**config.mk**
```make
export PLATFORM = asap7
export DESIGN_NAME = hazard_scoreboard
export DESIGN_NICKNAME = d
export VERILOG_FILES = /design/src/rtl/hazard_scoreboard.sv
export SDC_FILE = /design/constraint.sdc
export NUM_CORES = 1
export LEC_CHECK = 0
export ABC_AREA = 1
export ABC_CLOCK_PERIOD_IN_PS = 741
export BUFFER_PORTS_ARGS = -buffer_cell BUFx4_ASAP7_75t_R
export CAP_MARGIN = 25
export CORE_ASPECT_RATIO = 1.25
export CORE_MARGIN = 1
export CORE_UTILIZATION = 65
export CORNER = TC
export CTS_BUF_LIST = BUFx4_ASAP7_75t_R BUFx8_ASAP7_75t_R BUFx16f_ASAP7_75t_R
export DETAILED_ROUTE_END_ITERATION = 16
export PLACE_DENSITY = 0.85
export SETUP_SLACK_MARGIN = 10.0
export SYNTH_ARGS = -nofsm -noshare
export SYNTH_HDL_FRONTEND = slang
export SYNTH_SLANG_ARGS = --single-unit
export TNS_END_PERCENT = 5
```
**constraint.sdc**
```tcl
# times in ps, capacitances in fF
create_clock -name clk -period 741 [get_ports clk]
set_clock_uncertainty 10 [all_clocks]
set_input_delay 148.2 -clock clk [delete_from_list [all_inputs] [get_ports clk]]
set_output_delay 148.2 -clock clk [all_outputs]
set_load 2 [all_outputs]
```
**src/rtl/hazard_scoreboard.sv**
```systemverilog
// Scoreboard hazard controller for the 5-stage MIPS pipeline: tracks in-flight register
// writes through E/M/W and produces the D-stage stall plus rs/rt forwarding selects.
module hazard_scoreboard #(
  parameter int NREG  = 32,
  parameter int CNT_W = 32
) (
  input  logic             clk,
  input  logic             reset,
  input  logic [4:0]       rs_D,
  input  logic [4:0]       rt_D,
  input  logic             use_rs_D,
  input  logic             use_rt_D,
  input  logic [1:0]       Tuse_rs_D,
  input  logic [1:0]       Tuse_rt_D,
  input  logic [4:0]       WAG_D,
  input  logic             RegWrite_D,
  input  logic [1:0]       Tnew_D,
  input  logic             ext_stall,
  output logic             stall,
  output logic [1:0]       fwd_rs,
  output logic [1:0]       fwd_rt,
  output logic [CNT_W-1:0] stall_cnt
);

  // Storage covers the full 5-bit register space; slots at or above NREG never become valid.
  localparam int         NSLOT  = 32;
  localparam logic [1:0] AGE_E  = 2'd1;
  localparam logic [1:0] AGE_W  = 2'd3;

  logic [NSLOT-1:0] valid_q;
  logic [1:0]       age_q  [NSLOT];
  logic [1:0]       tnew_q [NSLOT];

  logic hazard_rs;
  logic hazard_rt;
  logic issue;

  function automatic logic tracked(input logic [4:0] r);
    return (r != 5'd0) && (int'(r) < NREG);
  endfunction

  function automatic logic [1:0] sat_dec2(input logic [1:0] v);
    return (v == 2'd0) ? 2'd0 : v - 2'd1;
  endfunction

  function automatic logic [CNT_W-1:0] sat_inc_cnt(input logic [CNT_W-1:0] v);
    return (&v) ? v : v + CNT_W'(1);
  endfunction

  always_comb begin
    hazard_rs = 1'b0;
    hazard_rt = 1'b0;
    fwd_rs    = 2'b00;
    fwd_rt    = 2'b00;
    if (use_rs_D && tracked(rs_D) && valid_q[rs_D]) begin
      hazard_rs = (tnew_q[rs_D] > Tuse_rs_D);
      if (tnew_q[rs_D] == 2'd0) fwd_rs = age_q[rs_D];
    end
    if (use_rt_D && tracked(rt_D) && valid_q[rt_D]) begin
      hazard_rt = (tnew_q[rt_D] > Tuse_rt_D);
      if (tnew_q[rt_D] == 2'd0) fwd_rt = age_q[rt_D];
    end
    stall = hazard_rs | hazard_rt | ext_stall;
    issue = !stall && RegWrite_D && tracked(WAG_D);
  end

  // Entries age every cycle regardless of stall; a stalled D simply issues nothing.
  always_ff @(posedge clk) begin
    if (reset) begin
      valid_q   <= '0;
      stall_cnt <= '0;
      for (int r = 0; r < NSLOT; r++) begin
        age_q[r]  <= 2'd0;
        tnew_q[r] <= 2'd0;
      end
    end else begin
      for (int r = 0; r < NSLOT; r++) begin
        if (valid_q[r]) begin
          if (age_q[r] == AGE_W) begin
            valid_q[r] <= 1'b0;
            age_q[r]   <= 2'd0;
          end else begin
            age_q[r] <= age_q[r] + 2'd1;
          end
          tnew_q[r] <= sat_dec2(tnew_q[r]);
        end
      end
      // Placed after the advance loop so the newest writer overrides its slot's retire/advance.
      if (issue) begin
        valid_q[WAG_D] <= 1'b1;
        age_q[WAG_D]   <= AGE_E;
        tnew_q[WAG_D]  <= Tnew_D;
      end
      if (stall) stall_cnt <= sat_inc_cnt(stall_cnt);
    end
  end

endmodule

```
### Yosys cells after proc, flatten, opt, wreduce, memory -nomap -nowiden

Memory sizes are Yosys's and may differ from the RTL's.
Cells that the tools add are included.

* flip-flop bits (word level): 64
* latch bits: 0
* bits in writable memories: 128
* bits in read-only memories: 0
* bits of input ports: 27
* output and inout bits: 37
* logic and storage cells: 784
* memories kept: 2

* add/sub/neg operators: 65
* multiply operators: 0
* divide/modulo/power cells: 0
* order comparisons: 6
* eq/ne operators: 32
* shift operators: 0
* multiplexer cells: 530
* bitwise operators: 100
* reduce and logical (&&, ||, !) cells: 47

Memory list
* age_q: words 32, bits a word 2, rd ports 34, clocked after memory_dff 0, wr ports 33, line 31 `logic [1:0] age_q [NSLOT];`
* tnew_q: words 32, bits a word 2, rd ports 34, clocked after memory_dff 0, wr ports 33, line 32 `logic [1:0] tnew_q [NSLOT];`

Operators with widths (count)
* $mux 1: 394
* $mux 2: 132
* $or 1x1->1: 98
* $logic_not 2->1: 34
* $add 2x1->2 const B: 32
* $eq 2x2->1 const B: 32
* $sub 2x1->2 const B: 32
* $add 32x1->32 const B: 1
* $mux 32: 1
* $or 32x32->32: 1
* $reduce_and 32->1: 1
* $lt 5x6->1 const B: 3
* $reduce_bool 5->1: 3
* $bmux 1 s5: 2
* $logic_and 1x1->1: 7
* $demux 1 s5: 1
* $ge 5x1->1 const B: 1
* $gt 2x2->1: 2
* $reduce_and 2->1: 1
* $logic_not 1->1: 1
* $not 1->1: 1

### Depth between registers and ports, before layout

Gate-level depths: netlist (run 1).

* depth in word-level cells: 12
* mapped depth: 19
* gate-level depth less buffers: 17

### Worst setup path before layout (run 1)

No wires, ideal clock.

* path type: input -> output
* start: input rt_D[0]
* end: output fwd_rt[0]
* arrival: 394.1 ps
* data required time: 582.8 ps
* slack: 188.7 ps
* cell stages on the path: 8
* path buffers: 4
* cell sequence: BUFx4f BUFx2 BUFx2 BUFx2 NAND2x1 OA211x2 OR5x1 AND3x1

* word-level cells in the longest chain between the ends: 4
* elaborated cells between the ends (all ways): 10
* those cells by class: 4 x mux; 4 x reduce/logical; 2 x memory

RTL lines
* start: declaration: line 10 `input logic [4:0] rt_D,`
* $mem_v2 32x2 (tied with other cells)
* $logic_not 2->1 (tied with other cells): line 61 `if (tnew_q[rt_D] == 2'd0) fwd_rt = age_q[rt_D];`
* $mux 2 / $logic_and 1x1->1 (equally long branches): line 61, 59
* $mux 2 (*): line 59 `if (use_rt_D && tracked(rt_D) && valid_q[rt_D]) begin`
* end: declaration: line 21 `output logic [1:0] fwd_rt,`

Every way passes the cells marked *; elsewhere a longest branch is shown, timed or not. The select of a mux whose other input is x is not followed.

### Final worst setup path (run 1)

* start: input rs_D[0]
* end: output stall

* word-level cells in the longest chain between the ends: 6
* elaborated cells between the ends (all ways): 10
* those cells by class: 1 x order compare; 3 x mux; 2 x bitwise; 3 x reduce/logical; 1 x memory

RTL lines
* start: declaration: line 9 `input logic [4:0] rs_D,`
* branches (longest 3 deep; another with $mem_v2 32x2)
* $mux 1 (*): line 55 `if (use_rs_D && tracked(rs_D) && valid_q[rs_D]) begin`
* $or 1x1->1 (*) (2 in a row): line 63 `stall = hazard_rs | hazard_rt | ext_stall;`
* end: declaration: line 19 `output logic stall,`

Every way passes the cells marked *. The select of a mux whose other input is x is not followed.

==> flow_summary_export.csv, run 1 <==
group,metric,value,unit
sta,max_clock_freq,1490,MHz
setup_path,r2r-start,"valid_q[16]$_SDFF_PP0_",
sta,slew-limit-headroom,38.1,%
floorplanning,die_area,428,um^2
setup_path,start_kind,"input port",
placement,hpwlAfterDp,3.87,mm
min_path,hold_path_end,"stall_cnt[4]$_SDFFE_PP0P_",
synthesis,ys_seq_area_share,24.7,%
floorplanning,ios,64,
clock_network,cts_buffer_depth,2,
detailed_routing,wl_per_cell,2.32,um
pwr,powerDensity,3320,nW/um^2
detailed_routing,drc,0,
clock_network,cts_buffers,17,
setup_path,crit_type,"in -> out",
min_path,hold_path.class,"reg -> reg",
sta,slew_violations,0,
floorplanning,start_util,65.4,%
global_route,overflow,0,
pwr,ir_drop,3.77,mV
placement,finalWeightedCongestion,0.661,
setup_path,end_kind,"output pin",
setup_path,cp_cell_sequence,"BUFx4 -> BUFx10 -> NAND2x1 -> AOI21x1 -> OAI21x1 -> INVx1 -> OAI21x1 -> NOR2x1 -> OAI21x1 -> INVx1 -> NAND2x1 -> NOR2x1 -> NOR2x2 -> INVx1 -> BUFx4",
min_path,min_path_cells,1,
setup_path,worstReg2RegEnd,"tnew_q[20][1]$_DFFE_PP_",
final_layout,diodes,0,
clock_network,cts_tree,"done",
detailed_routing,vias,17600,
run,maxCapViolCount,0,
final_layout,nets,2121,
min_path,hold_start,"stall_cnt[4]$_SDFFE_PP0P_",
clock_network,clock_latency,121,ps
synthesis,synth_area_per_cell,0.108,um^2
clock_network,hold_buffers,0,
setup_path,cp.arrival,514,ps
setup_path,r2r_setup_slack,240,ps
synthesis,synth_cells,2093,
sta,worst_slew_pin_slew,198,ps
setup_path,cp_max_fo,92,
synthesis,yosysMostFrequentCell,"NAND2x1",
sta,rsz0062_at_grt,"no",
synthesis,synth_area,227,um^2
clock_network,ctsRootBufferMaster,"BUFx4",
final_layout,area_growth,5.90,%
synthesis,synth_seq_cells,192,
clock_network,ctsResizeCount,0,
setup_path,worstPathRequired,583,ps
sta,post-route-period-util,90.7,%
final_layout,layout-drive-gt1-share,17.1,%
synthesis,synth_fp_nets,2120,
floorplanning,rows,77,
setup_path,cp_slowest_cell,"NAND2x1",
detailed_routing,firstDrtPassIters,4,
synthesis,ys_top_cells_by_count,"304 x NAND2x1, 280 x NOR2x1, 273 x INVx1, 192 x AO21x1, 192 x DFFHQNx1",
sta,holdWs,43.5,ps
sta,fin_crit,672,ps
floorplanning,die_x,18.7,um
global_route,track_usage,14.8,%
setup_path,slowest_delay,44,ps
synthesis,synth_top_area_share,24.7,%
synthesis,ys.flop_type,"DFFHQNx1",
pwr,p_leak,218,nW
synthesis,synth.area.top_cells,"DFFHQNx1 25%, NAND2x1 12%, NOR2x1 11%",
setup_path,r2r_cells,16,
floorplanning,core_area,347,um^2
floorplanning,dieHeight,22.9,um
sta,setup_viol_count_final,0,
detailed_routing,antenna_left,0,
clock_network,cts_setup_buffers,0,
global_route,grt_max_degree,93,
sta,finalSetupTns,0,ps
sta,final-hold-violation-count,0,
global_route,grt_pass1_vias,16200,
clock_network,cts.sinks,192,
detailed_routing,drt_iter0_drc,291,
clock_network,path_clk_slew,18,ps
synthesis,async_flop_share,0,%
clock_network,cts_max_level,4,
placement,portBuffers,63,
global_route,grt_pass1_wl,8.09,mm
synthesis,synth.distinct_cells,36,
status,status,"finished, final reports clean",
synthesis,yosysWarnings,1,
detailed_routing,vias_per_cell,7.77,
synthesis,synth_area_leader_cell,"DFFHQNx1",
detailed_routing,routed_wl,5.25,mm
-- stage by stage --
| stage | util [%] | cells | power, mW | setup slack (ps) | cell area (um^2) |
|---|---|---|---|---|---|
| 3_5_place_dp | 67.0 | 2229 | 0.485 | 84.2 | 232 |
| 4_1_cts | 69.3 | 2261 | 0.795 | 82.9 | 240 |
| 2_1_floorplan | - | 2093 | 0.465 | 189 | 227 |
| 6_report | 69.3 | 2261 | 0.797 | 69.1 | 240 |
| 3_3_place_gp | 67.0 | 2229 | 0.484 | 87.6 | 232 |
| 5_1_grt | 69.3 | 2261 | 0.813 | 65.4 | 240 |
-- layer usage --
layer | GRT usage (%) | wire (um) | up-vias
M5 | 3.60 | 149 | 0
M6 | 0 | 0 | 0
M2 | 31.1 | 1700 | 9433
M1 | - | - | 6836
M7 | 0 | 0 | -
M3 | 32.6 | 2790 | 1177
M4 | 4.11 | 602 | 116
-- cells in the final DEF (no fill, tap or decap), types with 26 or more instances in the layout --
cell and count:
NAND2x1 304, OR4x1 26, AND3x1 93, INVx1 272, BUFx4 64, NOR2x1 280
OR3x1 43, AOI21x1 130, AND2x2 70, OA21x2 110, AO21x1 192, DFFHQNx1 192
OAI21x1 130
-- critical path: cells and delay by family --
kind	cells	cell delay (ps)
and+or+nand+nor	5	116
buffers and inverters	6	136
AOI/OAI and AO/OA	4	69
-- layout make-up --
class / instances / area (um^2)
sequential: 192 / 56.0
fill: 1797 / 107
tap: 154 / 4.49
clock buffer: 18 / 5.55
inverter: 282 / 12.6
multi-input combinational: 1513 / 150
clock inverter: 14 / 2.30
timing repair buffer: 88 / 9.67
-- registers in the layout (all words and copies together) (netlist names) --
name and flops:
stall_cnt 32, age_q 64, tnew_q 64, valid_q 32
-- worst max path at each step --
stage	to	depth (start not counted)	startpoint	slack [ps]
finish	stall	15	rs_D[0]	69
global placement	stall	15	rt_D[1]	88
detailed placement	stall	15	rt_D[1]	84
CTS	stall	15	rt_D[1]	83
global route	stall	15	rs_D[0]	65
floorplan	fwd_rt[0]	8	rt_D[0]	189
-- power breakdown --
| part | internal, mW | total [mW] | switching, mW |
|---|---|---|---|
| logic | 0.0534 | 0.147 | 0.0936 |
| registers | 0.319 | 0.330 | 0.0110 |
| clock network | 0.176 | 0.321 | 0.145 |
| total | 0.548 | 0.797 | 0.249 |
-- cell families after synthesis --
family	synth area share, %
flops	24.7
compound gates	29.0
simple gates	35.8
xor+xnor	1.20
buf+inv	9.35
(Power assumes the default switching activity.)
==> inputs of run 2 (changes only) <==
--- a/config.mk
+++ b/config.mk
@@ -15,6 +15,7 @@
 export CORNER = TC
 export CTS_BUF_LIST = BUFx4_ASAP7_75t_R BUFx8_ASAP7_75t_R BUFx16f_ASAP7_75t_R
 export DETAILED_ROUTE_END_ITERATION = 16
+export GPL_TIMING_DRIVEN = 0
 export PLACE_DENSITY = 0.85
 export SETUP_SLACK_MARGIN = 10.0
 export SYNTH_ARGS = -nofsm -noshare
==> run 2 against run 1 <==
Against the previous run: global-route usage up 4.7 points; critical path depth decreased by 3; fmax shrank 0.72%; sequential power about the same; worst setup slack got worse by 4.9 ps; core utilization increased by 1.1 points; cell count grew 3.1%; critical endpoint is now fwd_rs[0]; largest cell class unchanged; highest routed layer is now M7.
==> flow_summary_export.csv, run 2 (same netlist as run 1, synthesis figures left out) <==
group,metric,value,unit
final_layout,reg_top3,"age_q: 64 flops, tnew_q: 64 flops",
pwr,powerDensity,3360,nW/um^2
detailed_routing,m4_length,1.17,mm
pwr,p_leak,223,nW
setup_path,end_kind,"output pin",
detailed_routing,firstDrtPassIters,4,
sta,finalSetupTns,0,ps
final_layout,layout-drive-gt1-share,19.7,%
clock_network,cts_max_level,4,
setup_path,cp.arrival,519,ps
setup_path,worstReg2RegEnd,"age_q[29][0]$_SDFFE_PP1P_",
min_path,hold_start,"stall_cnt[4]$_SDFFE_PP0P_",
pwr,ir_drop,3.38,mV
setup_path,cp_max_fo,10,
floorplanning,dieHeight,22.9,um
detailed_routing,wl_m2,1.89,mm
clock_network,path_clk_slew,15,ps
floorplanning,core_area,347,um^2
clock_network,cts_setup_buffers,0,
placement,placed_cells,2300,
floorplanning,die_x,18.7,um
global_route,track_usage,19.4,%
sta,slew_violations,0,
global_route,overflow,0,
setup_path,r2r-start,"tnew_q[14][1]$_DFFE_PP_",
clock_network,cts_buffer_depth,2,
placement,portBuffers,53,
clock_network,cts_buffers,17,
setup_path,r2r_cells,15,
detailed_routing,drt_iter0_drc,504,
detailed_routing,drc,0,
final_layout,final_area,244,um^2
sta,max_clock_freq,1480,MHz
detailed_routing,m3_length,3.44,mm
placement,hpwlAfterDp,5.24,mm
setup_path,r2r_setup_slack,245,ps
sta,fin_crit,677,ps
detailed_routing,routed_wl,6.98,mm
floorplanning,ios,64,
setup_path,crit_type,"in -> out",
clock_network,ctsRootBufferMaster,"BUFx4",
final_layout,final_cell_mix,"304 x NAND2x1, 280 x NOR2x1, 273 x INVx1, 192 x AO21x1, 192 x DFFHQNx1",
min_path,hold_path_end,"stall_cnt[4]$_SDFFE_PP0P_",
floorplanning,start_util,65.4,%
final_layout,final_cells,2332,
floorplanning,rows,77,
final_layout,area_growth,7.55,%
sta,slew-limit-headroom,55.8,%
global_route,grt_pass1_wl,9.93,mm
clock_network,ctsResizeCount,0,
detailed_routing,vias_per_cell,8.30,
min_path,min_path_cells,1,
placement,dpl_cell_area,237,um^2
placement,finalWeightedCongestion,0.797,
detailed_routing,wl_per_cell,2.99,um
clock_network,clock_latency,122,ps
sta,rsz0062_at_grt,"no",
sta,post-route-period-util,91.3,%
global_route,grt_pass1_vias,17400,
final_layout,post-route-util,70.4,%
setup_path,worstPathRequired,583,ps
status,status,"finished, final reports clean",
clock_network,cts_tree,"done",
final_layout,nets,2192,
clock_network,cts.sinks,192,
pwr,power,820,uW
sta,final-hold-violation-count,0,
sta,worst_slew_pin_slew,142,ps
floorplanning,die_area,428,um^2
detailed_routing,antenna_left,0,
clock_network,hold_buffers,0,
setup_path,start_kind,"input port",
global_route,grt_max_degree,17,
min_path,hold_path.class,"reg -> reg",
sta,setup_viol_count_final,0,
final_layout,final_common_cell,"NAND2x1",
detailed_routing,vias,19400,
final_layout,diodes,0,
run,maxCapViolCount,0,
[run 2: cell count changes in the layout (fill, tap and decap cells not counted), moves of 2 or more]
cell and delta:
BUFx10 -2, BUFx2 +77, BUFx3 +4, BUFx4 -7, BUFx4f +4, BUFx8 +3
CKINVDCx5p33 -3, INVx2 +2, INVx5 -3, INVx6 -3
[run 2: routing by layer]
metal,up-vias,GRT usage [%],share of wire [%]
M7,-,0.207,0.11
M6,2,0,0.11
M5,8,8.45,6.6
M4,354,8.71,17
M3,1977,40.7,49
M2,10000,37.0,27
M1,6978,-,-
[run 2: critical path, stage by stage]
cell and delay, ps:
BUFx4 22, BUFx3 31, BUFx2 47, BUFx2 52, BUFx2 52, NAND2x1 14
AO32x1 37, NAND2x1 12, AO21x1 25, AOI21x1 11, OA21x2 30, BUFx4 28
[run 2: how the worst max path moves through the flow]
stage,startpoint,to,cells after the start
2_1_floorplan,rt_D[0],fwd_rt[0],8
3_3_place_gp,rs_D[0],fwd_rs[0],12
3_5_place_dp,rs_D[0],fwd_rs[0],12
4_1_cts,rs_D[0],fwd_rs[0],12
5_1_grt,rt_D[0],fwd_rt[1],11
6_report,rs_D[0],fwd_rs[0],12
[run 2: final cells by class]
| type | count | area [um^2] |
|---|---|---|
| Buffer | 106 | 8.68 |
| Inverter | 282 | 12.5 |
| Sequential cell | 192 | 56.0 |
| Multi-Input combinational cell | 1513 | 150 |
| Timing Repair Buffer | 53 | 5.41 |
| Clock buffer | 25 | 6.71 |
| Fill cell | 1897 | 103 |
| Tap cell | 154 | 4.49 |
| Clock inverter | 7 | 0.525 |
[run 2: power by group]
group	leakage, nW	total, mW	switching, mW	internal, mW
Clock	11.0	0.326	0.128	0.197
Sequential	42.2	0.330	0.0113	0.319
Combinational	170	0.164	0.107	0.0562
[run 2: metrics by stage]
stage	setup WS (ps)	hold slack (ps)
4_1_cts	80.8	43.7
6_report	64.2	43.9
3_3_place_gp	83.2	42.9
2_1_floorplan	189	41.4
5_1_grt	68.9	46.0
3_5_place_dp	80.8	42.9
==> inputs of run 3 (changes only) <==
--- a/config.mk
+++ b/config.mk
@@ -17,6 +17,7 @@
 export DETAILED_ROUTE_END_ITERATION = 16
 export GPL_TIMING_DRIVEN = 0
 export PLACE_DENSITY = 0.85
+export REMOVE_ABC_BUFFERS = 1
 export SETUP_SLACK_MARGIN = 10.0
 export SYNTH_ARGS = -nofsm -noshare
 export SYNTH_HDL_FRONTEND = slang
==> run 3 against run 2 <==
Against the previous run: the run now ends with setup timing unresolved; non-clock buffer count decreased by 75; critical path depth grew 5; sequential power is essentially flat; design area is 0.41% lower; register-to-register slack got worse by 66 ps; worst setup slack worse by 96 ps; via count down 8.5%; fmax decreased by 12%; clock power is 5% higher; die area stayed put; highest routed layer is now M5; cell count decreased by 3.1%; critical endpoint is now stall.
==> flow_summary_export.csv, run 3 (same netlist as run 1, synthesis figures left out) <==
group,metric,value,unit
detailed_routing,vias,17700,
placement,portBuffers,63,
setup_path,worstPathRequired,583,ps
clock_network,cts_buffers,17,
setup_path,critPathLaunch,"rt_D[0]",
floorplanning,die_area,428,um^2
placement,finalWeightedCongestion,0.626,
placement,dpl_cell_area,233,um^2
pwr,ir_drop,4.15,mV
final_layout,reg_top3,"age_q: 64 flops, tnew_q: 64 flops",
detailed_routing,drc,0,
pwr,power,826,uW
floorplanning,dieHeight,22.9,um
detailed_routing,vias_per_cell,7.84,
detailed_routing,wl_m2,1.67,mm
sta,worst_slew_pin_slew,301,ps
final_layout,final_common_cell,"NAND2x1",
floorplanning,start_util,65.4,%
placement,hpwlAfterDp,3.67,mm
detailed_routing,antenna_left,0,
sta,setup_viol_count_final,1,
global_route,overflow,0,
global_route,grt_pass1_vias,16300,
sta,post-route-period-util,104,%
floorplanning,rows,77,
setup_path,end_kind,"output pin",
detailed_routing,m3_length,2.81,mm
detailed_routing,m4_length,635,um
sta,final-hold-violation-count,0,
setup_path,r2r_setup_slack,179,ps
setup_path,cp.arrival,615,ps
clock_network,cts_buffer_depth,2,
sta,slew-limit-headroom,6.09,%
floorplanning,ios,64,
clock_network,hold_buffers,0,
run,maxCapViolCount,0,
status,violations,"setup timing",
global_route,grt_pass1_wl,8.06,mm
clock_network,cts_max_level,4,
clock_network,clock_latency,113,ps
setup_path,worstReg2RegEnd,"stall_cnt[28]$_SDFFE_PP0P_",
detailed_routing,drt_iter0_drc,281,
min_path,hold_path.class,"reg -> reg",
clock_network,ctsRootBufferMaster,"BUFx4",
final_layout,diodes,0,
setup_path,r2r_cells,20,
pwr,p_leak,224,nW
final_layout,final_cell_mix,"303 x NAND2x1, 277 x NOR2x1, 271 x INVx1, 192 x AO21x1, 192 x DFFHQNx1",
clock_network,cts.sinks,192,
final_layout,area_growth,7.10,%
setup_path,crit_type,"in -> out",
detailed_routing,wl_per_cell,2.32,um
clock_network,cts_tree,"done",
sta,max_clock_freq,1290,MHz
sta,holdWs,42.9,ps
final_layout,final_area,243,um^2
detailed_routing,routed_wl,5.24,mm
global_route,track_usage,14.6,%
sta,slew_violations,0,
final_layout,layout-drive-gt1-share,17.2,%
sta,setup_ws,-32.2,ps
clock_network,path_clk_slew,16,ps
global_route,grt_max_degree,94,
pwr,powerDensity,3400,nW/um^2
final_layout,nets,2119,
status,status,"finished, violations left",
setup_path,r2r-start,"tnew_q[14][1]$_DFFE_PP_",
setup_path,critPathCapture,"stall",
setup_path,cp_max_fo,84,
setup_path,start_kind,"input port",
floorplanning,die_x,18.7,um
sta,fin_crit,773,ps
floorplanning,core_area,347,um^2
detailed_routing,firstDrtPassIters,4,
run 3: cell count changes in the layout (fill, tap and decap cells not counted), moves of 5 or more:
cell | previous run | this run
BUFx6f | 7 | 2
BUFx3 | 18 | 7
BUFx2 | 77 | 0
BUFx16f | 18 | 25
BUFx4 | 57 | 62
run 3: layout make-up:
class | count | area, um^2
well taps | 154 | 4.49
repair buffers | 84 | 11.4
repair inverters | 2 | 0.204
clock inverters | 10 | 1.39
clock buffers | 22 | 6.69
flip-flops and latches | 192 | 56.0
multi-input cells | 1513 | 150
fillers | 1793 | 104
inverters | 282 | 12.9
run 3: how the worst min path moves through the flow:
stage	startpoint	end	cells past startpoint
after global routing	stall_cnt[21]$_SDFFE_PP0P_	stall_cnt[21]$_SDFFE_PP0P_	1
after global placement	stall_cnt[4]$_SDFFE_PP0P_	stall_cnt[4]$_SDFFE_PP0P_	1
after detailed placement	stall_cnt[21]$_SDFFE_PP0P_	stall_cnt[21]$_SDFFE_PP0P_	1
after CTS	stall_cnt[21]$_SDFFE_PP0P_	stall_cnt[21]$_SDFFE_PP0P_	1
final	stall_cnt[21]$_SDFFE_PP0P_	stall_cnt[21]$_SDFFE_PP0P_	1
after floorplan	stall_cnt[21]$_SDFFE_PP0P_	stall_cnt[21]$_SDFFE_PP0P_	1
run 3: critical path, cell delays in order:
cell and delay, ps:
BUFx10 27, INVx13 29, BUFx16f 30, BUFx16f 31
NAND2x1 16, NAND2x1 17, AOI21x1 13, NAND2x1 19
NOR2x1 14, NAND2x1 21, NAND2x1 19, NOR2x1 15
NOR2x1 15, OAI21x1 24, NOR2x2 24, INVx1 13
BUFx4 26
run 3: timing repair:
action / CTS / global route
endpoints found under the setup margin: 111 / 18
setup buffers: 1 / 7
gates cloned: 1 / 2
resized for setup: 22 / 14
pin swaps: 0 / 5
run 3: metal layers:
layer | vias up | part of all wire [%] | global-route usage, %
M3 | 1237 | 54 | 32.7
M4 | 101 | 12 | 2.89
M5 | 0 | 2.4 | 3.37
M2 | 9550 | 32 | 31.4
M6 | 0 | 0 | 0
M7 | - | 0 | 0
M1 | 6832 | - | -
run 3: report_power, final:
| group | leakage, nW | total (mW) | switching (mW) | internal, mW |
|---|---|---|---|---|
| Clock | 11.8 | 0.341 | 0.139 | 0.202 |
| Sequential | 42.2 | 0.330 | 0.0105 | 0.319 |
| Combinational | 170 | 0.155 | 0.0961 | 0.0586 |
| Total | 224 | 0.826 | 0.246 | 0.580 |
run 3: metrics by stage:
stage	setup WS, ps	std cells	utilization (%)	setup TNS, ps
after global placement	-383	2204	66.1	-58136
after global routing	-20.9	2259	70.1	-20.9
after CTS	13.3	2250	69.6	0
final	-32.2	2259	70.1	-32.2
after floorplan	-19.2	1987	-	-45.1
after detailed placement	-175	2216	67.1	-20155
